--- src/rtl/stopwatch_pkg.sv ---
// stopwatch_pkg: shared FSM states, mode codes, BCD constants and digit clamp for the stopwatch controller
package stopwatch_pkg;
  typedef enum logic [2:0] {S_CLEAR, S_LOAD, S_IDLE, S_RUN, S_PAUSE, S_DONE} state_t;
  localparam logic [1:0] MODE_UP0 = 2'd0;
  localparam logic [1:0] MODE_UPP = 2'd1;
  localparam logic [1:0] MODE_DNP = 2'd2;
  localparam logic [1:0] MODE_DN9 = 2'd3;
  localparam logic [15:0] BCD_ZERO = 16'h0000;
  localparam logic [15:0] BCD_MAX = 16'h9999;
  function automatic logic [3:0] bcd_clamp(input logic [3:0] d);
    return (d > 4'd9) ? 4'd9 : d;
  endfunction
endpackage

--- src/rtl/tick_prescaler.sv ---
// tick_prescaler: divides clk by TICK_DIV; clear zeroes the count, hold freezes it so a partial tick survives
module tick_prescaler #(
  parameter int TICK_DIV = 1000000,
  parameter int CNT_W = 20
) (
  input  logic clk,
  input  logic clr_n,
  input  logic clear,
  input  logic hold,
  output logic tick
);
  localparam logic [CNT_W-1:0] LAST = CNT_W'(TICK_DIV - 1);
  logic [CNT_W-1:0] cnt;
  assign tick = !clear && !hold && (cnt == LAST);
  always_ff @(posedge clk or negedge clr_n)
    if (!clr_n) cnt <= '0;
    else if (clear) cnt <= '0;
    else if (!hold) cnt <= tick ? '0 : cnt + CNT_W'(1);
endmodule

--- src/rtl/stopwatch_ctrl.sv ---
// stopwatch_ctrl: sequences the 4-digit BCD counter (load, count, pause, stop at terminal value).
// Optional lap display enabled by defining STOPWATCH_LAP_EN.
module stopwatch_ctrl
  import stopwatch_pkg::*;
#(
  parameter int TICK_DIV = 1000000,
  parameter int CNT_W = 20
) (
  input  logic        clk,
  input  logic        clr_n,
  input  logic        start_stop,
  input  logic        reset_btn,
  input  logic [1:0]  mode,
  input  logic [7:0]  preset,
  input  logic [15:0] ctr_q,
  input  logic        ctr_co,
`ifdef STOPWATCH_LAP_EN
  input  logic        lap,
  output logic        lap_active,
`endif
  output logic        ctr_en,
  output logic        ctr_ld,
  output logic        ctr_up,
  output logic        ctr_clr,
  output logic [15:0] ctr_d,
  output logic [15:0] disp,
  output logic        running,
  output logic        done
);
  state_t state, state_nx;
  logic [1:0] mode_r;
  logic tick, mode_chg, en_nx;
  logic [15:0] load_val;
  assign mode_chg = mode != mode_r;
  assign load_val = (mode == MODE_UP0) ? BCD_ZERO :
                    (mode == MODE_DN9) ? BCD_MAX :
                    {bcd_clamp(preset[7:4]), bcd_clamp(preset[3:0]), 8'h00};
  tick_prescaler #(.TICK_DIV(TICK_DIV), .CNT_W(CNT_W)) u_pre (
    .clk(clk),
    .clr_n(clr_n),
    .clear(state == S_LOAD),
    .hold(state != S_RUN),
    .tick(tick)
  );
  always_comb begin
    state_nx = state;
    case (state)
      S_CLEAR: state_nx = S_LOAD;
      S_LOAD:  state_nx = S_IDLE;
      S_IDLE:  state_nx = (reset_btn || mode_chg) ? S_LOAD : start_stop ? (ctr_co ? S_DONE : S_RUN) : S_IDLE;
      S_RUN:   state_nx = reset_btn ? S_LOAD : start_stop ? S_PAUSE : (tick && ctr_co) ? S_DONE : S_RUN;
      S_PAUSE: state_nx = reset_btn ? S_LOAD : start_stop ? S_RUN : S_PAUSE;
      S_DONE:  state_nx = (reset_btn || mode_chg) ? S_LOAD : S_DONE;
      default: state_nx = S_CLEAR;
    endcase
  end
  // a tick only pulses the counter if we stay in RUN; a tick at the terminal value leaves for DONE
  assign en_nx = (state_nx == S_LOAD) || (state == S_RUN && state_nx == S_RUN && tick);
  always_ff @(posedge clk or negedge clr_n)
    if (!clr_n) begin
      state   <= S_CLEAR;
      mode_r  <= MODE_UP0;
      ctr_clr <= 1'b1;
      ctr_en  <= 1'b0;
      ctr_ld  <= 1'b0;
      ctr_up  <= 1'b1;
      ctr_d   <= BCD_ZERO;
      running <= 1'b0;
      done    <= 1'b0;
    end else begin
      state   <= state_nx;
      ctr_clr <= 1'b0;
      ctr_en  <= en_nx;
      ctr_ld  <= state_nx == S_LOAD;
      running <= state_nx == S_RUN;
      done    <= state_nx == S_DONE;
      if (state_nx == S_LOAD) begin
        mode_r <= mode;
        ctr_up <= (mode == MODE_UP0) || (mode == MODE_UPP);
        ctr_d  <= load_val;
      end
    end
`ifdef STOPWATCH_LAP_EN
  logic [15:0] lap_q;
  always_ff @(posedge clk or negedge clr_n)
    if (!clr_n) begin
      lap_active <= 1'b0;
      lap_q      <= BCD_ZERO;
    end else if (state == S_LOAD) lap_active <= 1'b0;
    else if (lap && lap_active) lap_active <= 1'b0;
    else if (lap && state == S_RUN) begin
      lap_active <= 1'b1;
      lap_q      <= ctr_q;
    end
  assign disp = lap_active ? lap_q : ctr_q;
`else
  assign disp = ctr_q;
`endif
endmodule

--- config.mk ---
export PLATFORM = asap7
export DESIGN_NAME = stopwatch_ctrl
export DESIGN_NICKNAME = d
export VERILOG_FILES = /design/src/rtl/stopwatch_pkg.sv /design/src/rtl/tick_prescaler.sv /design/src/rtl/stopwatch_ctrl.sv
export SDC_FILE = /design/constraint.sdc
export NUM_CORES = 1
export LEC_CHECK = 0
export BUFFER_PORTS_ARGS = -buffer_cell BUFx2_ASAP7_75t_R
export CAP_MARGIN = 15
export CORE_UTILIZATION = 60
export CORNER = BC
export CTS_BUF_LIST = BUFx8_ASAP7_75t_R
export DETAILED_ROUTE_END_ITERATION = 8
export GPL_TIMING_DRIVEN = 0
export PLACE_DENSITY = 0.89
export SYNTH_ARGS = -nofsm -noshare
export SYNTH_HDL_FRONTEND = slang
export SYNTH_SLANG_ARGS = --single-unit
--- constraint.sdc ---
# times in ps, capacitances in fF
create_clock -name clk -period 527 [get_ports clk]
set_input_delay 0 -clock clk [delete_from_list [all_inputs] [get_ports clk]]
set_output_delay 0 -clock clk [all_outputs]
set_load 2 [all_outputs]
==> parameters.txt, run 1 <==
Parameter                              Value

Timing
  Final-report max-slew violation count ... 0
  Layout Skew ... 2.92 ps
  WHS ... 0.310 ps
  Final setup fails ... 0
  Slew margin rel. ... 59.4%
  Setup repair after global routing missed its margin ... no
  Hold violation count in the final report ... 0
  Fraction of the cycle the final worst path needs ... 51.5%
  Setup TNS after final layout ... 0 ps
  Transition time at the pin with the least slew margin ... 130 ps
  Highest achievable clock rate ... 3.68 GHz
  Minimum clock period after layout ... 272 ps

Layout
  Most frequent cells in the layout ... BUFx2_ASAP7_75t_R, DFFASRHQNx1_ASAP7_75t_R, TIEHIx1_ASAP7_75t_R
  Number of antenna repair diodes ... 0
  Leading cell type in the layout, fill and taps excluded ... BUFx2_ASAP7_75t_R
  Share of final-layout standard cells stronger than drive strength 1 ... 38.3%
  P&R area growth vs syn ... 26.8%
  Number of nets at the end of the flow ... 393
  Post-route cell area ... 42.7 µm²

Clock network
  Clock edge transition at the registers on the reported setup and hold paths ... 11 ps
  Deepest clock path buffer count ... 2
  Number of clock sinks seen by CTS ... 40
  Clk Latency, worst-skew pair ... 37 ps
  H-tree depth ... 2
  CTS tree ... built
  Clock root buffer ... BUFx8_ASAP7_75t_R
  TritonCTS buffer count ... 5
  Post_cts resized ... 0

Critical path
  Crit path max fanout ... 7
  Start of the worst register-to-register path ... u_pre.cnt[2]
  List of cells traversed by the critical path ... OR4x1 > OR5x1 > BUFx3 > OR5x1 > OR4x1 > XOR2x2 > AND2x4
  Library cell contributing the largest single delay on the critical path ... DFFASRHQNx1_ASAP7_75t_R
  Critical Path Sink Type ... flop
  Delay of the slowest cell on the worst path ... 49 ps
  Critical path data arrival time ... 294 ps
  Beginning of the critical path ... u_pre.cnt[2]
  Critical path's top delay family ... simple AND/OR/NAND/NOR gates
  CP Data Required Time ... 550 ps
  Count of buffer and inverter cells on the critical path ... 1
  R2r worst-path depth ... 7
  Worst R2R Setup Slack ... 255 ps
  Reg-to-reg endpoint ... u_pre.cnt[15]
  Worst Setup Path Type ... reg2reg
  Cell depth of the worst setup path ... 7
  Worst Setup Start Kind ... flop
  Capture point of the worst path ... u_pre.cnt[15]

Routing
  Final wirelength ... 641 µm
  Number of vias in the routed layout ... 2,631
  WL per Instance ... 1.54 µm
  Number of DRC markers in iteration 0 ... 54
  First-pass detailed-route iteration total ... 4
  Number of nets still failing antenna checks after routing ... 0
  Vias per std cell ... 6.31
  DR DRC count ... 0

Placement
  Final Wtd Congestion ... 0.529
  Post-DP HPWL ... 470 µm
  Quantity of I/O buffers inserted on ports ... 46
  Post-DP Area ... 40.5 µm²

Floorplan
  Die area ... 90.2 µm²
  Initial Utilization ... 62.1%
  Die Ht ... 9.50 µm
  Floorplan core area ... 54.3 µm²
  Horizontal extent of the die ... 9.50 µm
  Number of top-level pins ... 69
  Number of rows created at floorplan ... 27

Global route
  Pin count of the biggest net entering global routing ... 41
  Total routing usage reported by global routing ... 9.02%
  Total global routing overflow ... 0
  First-pass GRT wire length ... 1.07 mm
  Via count of the first global-routing pass ... 2,463

Run status
  Status ... finished, final reports clean

Run
  Count of maximum capacitance violations ... 0

Logic synthesis
  Compound-Gate Fraction of Synth Area ... 11.2%
  Dominant combinational cell family by area after synthesis ... simple AND/OR/NAND/NOR gates
  Yosys warning count ... 1
  Post-synthesis share of cell area spent on full adders, half adders and majority gates ... 1.56%
  Flip-flop and latch count after synthesis ... 40
  Gate count after technology mapping ... 251
  Share of the yosys chip area belonging to registers ... 45.0%
  Post-synthesis simple-gate area fraction ... 26.6%
  Number of distinct standard cells referenced by the synthesized netlist ... 26
  Synthesized area ... 33.7 µm²
  Mean area per synthesized cell ... 0.134 µm²
  Area share of xor/xnor cells in the synthesized design ... 3.81%

Power
  Leakage ... 20.8 nW
  Power consumption ... 480 µW
  Maximum VDD drop ... 3.33 mV
  Cell area power density ... 11,200 nW/µm²

Hold path
  Hold wc startpoint ... preset[7]
  Hold crit path type ... in2reg
[routing by layer]
metal	wire length (µm)	GRT usage [%]
M2	209	19.6
M3	307	17.9
M4	82	2.85
M5	41	3.89
M6	0	0
M7	0	0
[cell usage after synthesis]
library cell | count | area, µm²
XOR2x2_ASAP7_75t_R | 5 | 0.802
AND3x1_ASAP7_75t_R | 18 | 1.57
NOR2x1_ASAP7_75t_R | 4 | 0.350
AO21x1_ASAP7_75t_R | 23 | 2.01
TIELOx1_ASAP7_75t_R | 1 | 0.0437
BUFx3_ASAP7_75t_R | 5 | 0.437
OAI21x1_ASAP7_75t_R | 7 | 0.816
NAND2x1_ASAP7_75t_R | 10 | 0.875
AND4x1_ASAP7_75t_R | 12 | 1.22
AOI21x1_ASAP7_75t_R | 1 | 0.117
NOR3x1_ASAP7_75t_R | 3 | 0.481
TIEHIx1_ASAP7_75t_R | 1 | 0.0437
AND2x4_ASAP7_75t_R | 1 | 0.146
DFFASRHQNx1_ASAP7_75t_R | 40 | 15.2
MAJx2_ASAP7_75t_R | 4 | 0.525
OR4x1_ASAP7_75t_R | 6 | 0.612
BUFx2_ASAP7_75t_R | 29 | 2.11
OR2x2_ASAP7_75t_R | 8 | 0.700
OA211x2_ASAP7_75t_R | 1 | 0.117
XNOR2x2_ASAP7_75t_R | 3 | 0.481
AND5x1_ASAP7_75t_R | 3 | 0.350
AND2x2_ASAP7_75t_R | 9 | 0.787
INVx1_ASAP7_75t_R | 31 | 1.36
OR3x1_ASAP7_75t_R | 12 | 1.05
OR5x1_ASAP7_75t_R | 7 | 0.816
OA21x2_ASAP7_75t_R | 7 | 0.714
[power breakdown]
part,internal [mW],switching (mW),leakage (nW),total [mW]
Combinational,0.113,0.135,15.5,0.249
Sequential,0.130,0.0118,4.28,0.142
Clock,0.0523,0.0369,0.946,0.0891
Total,0.296,0.184,20.8,0.480
[worst min path at each step]
stage	endpoint	slack (ps)	cells past startpoint
after floorplan	ctr_clr	-26	0
after global routing	ctr_d[15]	0.1	3
after CTS	ctr_d[15]	0.1	3
after global placement	disp[5]	24	2
after detailed placement	disp[4]	24	2
final	ctr_d[15]	0.3	3
[state kept, by name, summed over array words and instances, names as in the netlist]
register	flops
running	1
ctr_d	9
done	1
u_pre.cnt	20
mode_r	2
ctr_en	1
ctr_ld	1
state	3
ctr_clr	1
ctr_up	1
[worst min-delay path, stage by stage]
cell and delay (ps):
BUFx2_ASAP7_75t_R 13, MAJx2_ASAP7_75t_R 19, OA21x2_ASAP7_75t_R 16
[final cells by class]
type                    count  area [µm²]
plain buffers              34        2.55
clock buffers               6        1.05
clock inverters             2      0.0875
fillers                   269        11.6
inverters                  31        1.36
multi-input cells         144        14.6
flip-flops and latches     40        15.2
well taps                  54        1.57
tie cells                  45        1.97
repair buffers             61        4.45
[logic make-up (layout without fill, tap and decap cells)]
logic type / count (synthesis) / count (layout)
buf+inv: 65 / 134
fa+ha+maj: 4 / 4
other cells: 2 / 45
compound gates: 39 / 39
flops: 40 / 40
xor+xnor: 8 / 8
simple gates: 93 / 93
[repair_timing]
action,4_1_cts,5_1_grt
setup buffers,0,0
hold buffers,14,1
hold endpoints to repair,47,1
[metrics by stage]
stage / std cells / util, % / setup slack [ps]
final: 417 / 78.7 / 255
after global routing: 417 / 78.7 / 252
after CTS: 416 / 78.6 / 257
after detailed placement: 394 / 74.6 / 259
after global placement: 394 / 74.6 / 261
after floorplan: 294 / - / 267
No activity file was read; power rests on OpenSTA's default activity.
==> run 2: changes to the inputs <==
--- a/config.mk
+++ b/config.mk
@@ -5,14 +5,15 @@
 export SDC_FILE = /design/constraint.sdc
 export NUM_CORES = 1
 export LEC_CHECK = 0
+export ABC_AREA = 1
 export BUFFER_PORTS_ARGS = -buffer_cell BUFx2_ASAP7_75t_R
 export CAP_MARGIN = 15
-export CORE_UTILIZATION = 60
+export CORE_UTILIZATION = 58
 export CORNER = BC
 export CTS_BUF_LIST = BUFx8_ASAP7_75t_R
 export DETAILED_ROUTE_END_ITERATION = 8
 export GPL_TIMING_DRIVEN = 0
-export PLACE_DENSITY = 0.89
+export PLACE_DENSITY = 0.84
 export SYNTH_ARGS = -nofsm -noshare
 export SYNTH_HDL_FRONTEND = slang
 export SYNTH_SLANG_ARGS = --single-unit
==> constraint.sdc (replaced) <==
# times in ps, capacitances in fF
create_clock -name clk -period 275 [get_ports clk]
set_input_delay 0 -clock clk [delete_from_list [all_inputs] [get_ports clk]]
set_output_delay 0 -clock clk [all_outputs]
set_load 2 [all_outputs]
==> parameters.txt, run 2 <==
Parameter                              Value

Run status
  Status ... finished, final reports clean

Hold path
  Worst hold path stage count ... 4 (+1)
  Hold crit path type ... in2reg
  Hold wc startpoint ... reset_btn

Critical path
  Critical Path Sink Type ... flop
  Critical path data arrival time ... 261 ps (-33 ps)
  Crit path max fanout ... 10 (+3)
  Worst Setup Start Kind ... flop
  CP Data Required Time ... 297 ps (-253 ps)
  Worst Setup Path Type ... reg2reg
  Start of the worst register-to-register path ... state[2]
  Beginning of the critical path ... state[2]
  R2r worst-path depth ... 6 (-1)

Logic synthesis
  Yosys warning count ... 1 (unchanged)
  Number of distinct standard cells referenced by the synthesized netlist ... 38 (+46%)
  Main area contributors after synthesis ... DFFASRHQNx1_ASAP7_75t_R, NOR2x1_ASAP7_75t_R, NAND2x1_ASAP7_75t_R
  Synthesized area ... 43.4 µm² (+29%)
  Synth cell count leaders ... INVx1_ASAP7_75t_R, NOR2x1_ASAP7_75t_R, DFFASRHQNx1_ASAP7_75t_R
  Share of the yosys chip area belonging to registers ... 34.9% (-10 points)
  Fraction of synthesized cell area taken by the top area cell type ... 34.9% (-10 points)
  Library cell occupying the most area in the post-synthesis netlist ... DFFASRHQNx1_ASAP7_75t_R
  Async set-reset flop share out of synthesis ... 100% (unchanged)
  Dominant cell by count in the synthesized netlist ... INVx1_ASAP7_75t_R
  Flip-flop and latch count after synthesis ... 40 (unchanged)
  Gate count after technology mapping ... 336 (+34%)
  Mean area per synthesized cell ... 0.129 µm² (-3.7%)
  Primary FF master, synth ... DFFASRHQNx1_ASAP7_75t_R

Layout
  Leading cell type in the layout, fill and taps excluded ... BUFx2_ASAP7_75t_R
  Top reg by flops ... u_pre.cnt
  Area of all sequential standard cells ... 15.2 µm² (unchanged)
  Number of nets at the end of the flow ... 484 (+23%)
  Regs by FF count ... u_pre.cnt x20, ctr_d x9, state x3
  Most frequent cells in the layout ... BUFx2_ASAP7_75t_R, INVx1_ASAP7_75t_R, NOR2x1_ASAP7_75t_R
  Post-route cell area ... 53.0 µm² (+24%)
  Cell Count, Final, Fillers Out ... 515 (+24%)
  Final standard cell utilization of the core ... 73.7% (-4.9 points)
  P&R area growth vs syn ... 22.0%
  Multi-input logic area ... 22.4 µm² (+54%)
  Number of antenna repair diodes ... 0 (unchanged)
  Fillcell total ... 370 (+38%)
  Max reg flops ... 20 (unchanged)
  Share of final-layout standard cells stronger than drive strength 1 ... 31.6% (-6.7 points)

Clock network
  TritonCTS buffer count ... 5 (unchanged)
  Post-CTS Setup Repair Bufs ... 0 (unchanged)
  CTS tree ... built
  H-tree depth ... 2 (unchanged)
  Clk Latency, worst-skew pair ... 36 ps (about the same)
  Clock edge transition at the registers on the reported setup and hold paths ... 12 ps (about the same)
  Deepest clock path buffer count ... 2 (unchanged)
  Clock root buffer ... BUFx8_ASAP7_75t_R
  Post_cts resized ... 0 (unchanged)
  Number of clock sinks seen by CTS ... 40 (unchanged)
  Hold buffer count at cts ... 19 (+5)

Global route
  Total routing usage reported by global routing ... 9.05% (+0.026 points)
  Total global routing overflow ... 0 (unchanged)
  Pin count of the biggest net entering global routing ... 41 (unchanged)
  Via count of the first global-routing pass ... 3,033 (+23%)
  First-pass GRT wire length ... 1.34 mm (+26%)

Timing
  Setup repair after global routing missed its margin ... no
  Transition time at the pin with the least slew margin ... 143 ps (+12.9 ps)
  Final worst-path setup slack ... 35.8 ps (-220 ps)
  Highest achievable clock rate ... 4.18 GHz (+14%)
  Layout Skew ... 2.09 ps (-0.825 ps)
  Fraction of the cycle the final worst path needs ... 87.0% (+35 points)
  WHS ... 5.96 ps (+5.65 ps)
  Final-report max-slew violation count ... 0 (unchanged)
  Setup TNS after final layout ... 0 ps (unchanged)
  Minimum clock period after layout ... 239 ps (-32.3 ps)
  Slew margin rel. ... 55.4% (-4.0 points)
  Hold violation count in the final report ... 0 (unchanged)
  Final setup fails ... 0 (unchanged)

Power
  Cell area power density ... 21,700 nW/µm² (+93%)
  Internal Dissipation ... 622 µW (+110%)
  Maximum VDD drop ... 5.70 mV (+71%)
  Leakage ... 25.7 nW (+24%)
  Power dissipated by switching net loads ... 527 µW (+190%)
  Combinational Power Share ... 59.9% (+8.1 points)
  Switch share ... 45.9% (+7.5 points)
  Share of total power in the clock network ... 13.7% (-4.9 points)
  Power consumption ... 1.15 mW (+140%)
  Share of power burned in registers ... 26.3% (-3.3 points)

Routing
  Number of nets still failing antenna checks after routing ... 0 (unchanged)
  WL M2 ... 269 µm (+29%)
  M3 routed WL ... 401 µm (+31%)
  Routed wire length on M4 ... 80 µm (-2.4%)
  Vias per std cell ... 5.96 (-5.6%)
  Number of DRC markers in iteration 0 ... 35 (-35%)
  Number of vias in the routed layout ... 3,067 (+17%)
  WL per Instance ... 1.53 µm (-0.71%)
  Top layer in use ... M5
  DR DRC count ... 0 (unchanged)
  Final wirelength ... 786 µm (+23%)
  First-pass detailed-route iteration total ... 4 (unchanged)

Run
  Count of maximum capacitance violations ... 0 (unchanged)

Placement
  Minimum setup slack after placement ... 39.2 ps (-220 ps)
  Post-DP Area ... 50.6 µm² (+25%)
  Post-DP HPWL ... 597 µm (+27%)
  Quantity of I/O buffers inserted on ports ... 47 (+2.2%)
  Placed Instances ... 488 (+24%)
  Final Wtd Congestion ... 0.548 (+3.6%)

Floorplan
  Number of top-level pins ... 69 (unchanged)
  Horizontal extent of the die ... 10.7 µm (+12%)
  Initial Utilization ... 60.5% (-1.6 points)
  Die area ... 114 µm² (+26%)
  Die Ht ... 10.7 µm (+12%)
  Number of rows created at floorplan ... 31 (+15%)
  Floorplan core area ... 71.9 µm² (+32%)
==> run 2: cell count changes after synthesis, moves of 7 or more <==
cell | before | now
AO21x1_ASAP7_75t_R | 23 | 12
AND4x1_ASAP7_75t_R | 12 | 0
AOI21x1_ASAP7_75t_R | 1 | 20
NAND2x1_ASAP7_75t_R | 10 | 32
OR3x1_ASAP7_75t_R | 12 | 0
OR2x2_ASAP7_75t_R | 8 | 1
NOR3x1_ASAP7_75t_R | 3 | 14
INVx1_ASAP7_75t_R | 31 | 59
NOR2x1_ASAP7_75t_R | 4 | 41
==> run 2: cells by family after synthesis <==
logic type,share of synthesized area (%)
compound gates,14.8
xor+xnor,1.51
buf+inv,13.3
flops,34.9
other cells,0.201
simple gates,35.3
==> run 2: critical path: stages (launching register included) <==
cell and delay [ps]:
DFFASRHQNx1_ASAP7_75t_R 65, INVx4_ASAP7_75t_R 17, NOR2x1_ASAP7_75t_R 31, INVx1_ASAP7_75t_R 37, OR5x1_ASAP7_75t_R 43, NAND2x1_ASAP7_75t_R 10
AND3x1_ASAP7_75t_R 19
==> run 2: final timing paths <==
check,slack (ps),end
worst max-delay path,36,u_pre.cnt[8]
min in group asynchronous,6,ctr_d[9]
worst max register to register,36,u_pre.cnt[8]
worst min register to register,46,u_pre.cnt[18]
max in group asynchronous,206,ctr_up
worst min-delay path,6,state[0]
==> run 2: layer usage <==
metal	vias up	GRT usage, %
M5	0	2.96
M6	0	0
M7	-	0
M3	164	19.0
M4	42	3.39
M2	1635	18.8
M1	1226	-
==> run 2: final cells by class <==
type | instances | share of cell area, %
clock buffer | 5 | 1.65
inverter | 65 | 5.67
tap | 62 | 3.41
sequential | 40 | 28.6
multi-input combinational | 200 | 42.3
timing repair buffer | 67 | 9.22
clock inverter | 2 | 0.193
tie | 45 | 3.71
buffer | 29 | 5.20
==> run 2: power by group through the flow <==
stage	Sequential (mW)	Combinational, mW	Clock (mW)
floorplan	0.302	0.570	0
global placement	0.305	0.673	0
detailed placement	0.306	0.681	0
CTS	0.302	0.689	0.158
global route	0.306	0.718	0.165
finish	0.303	0.689	0.158
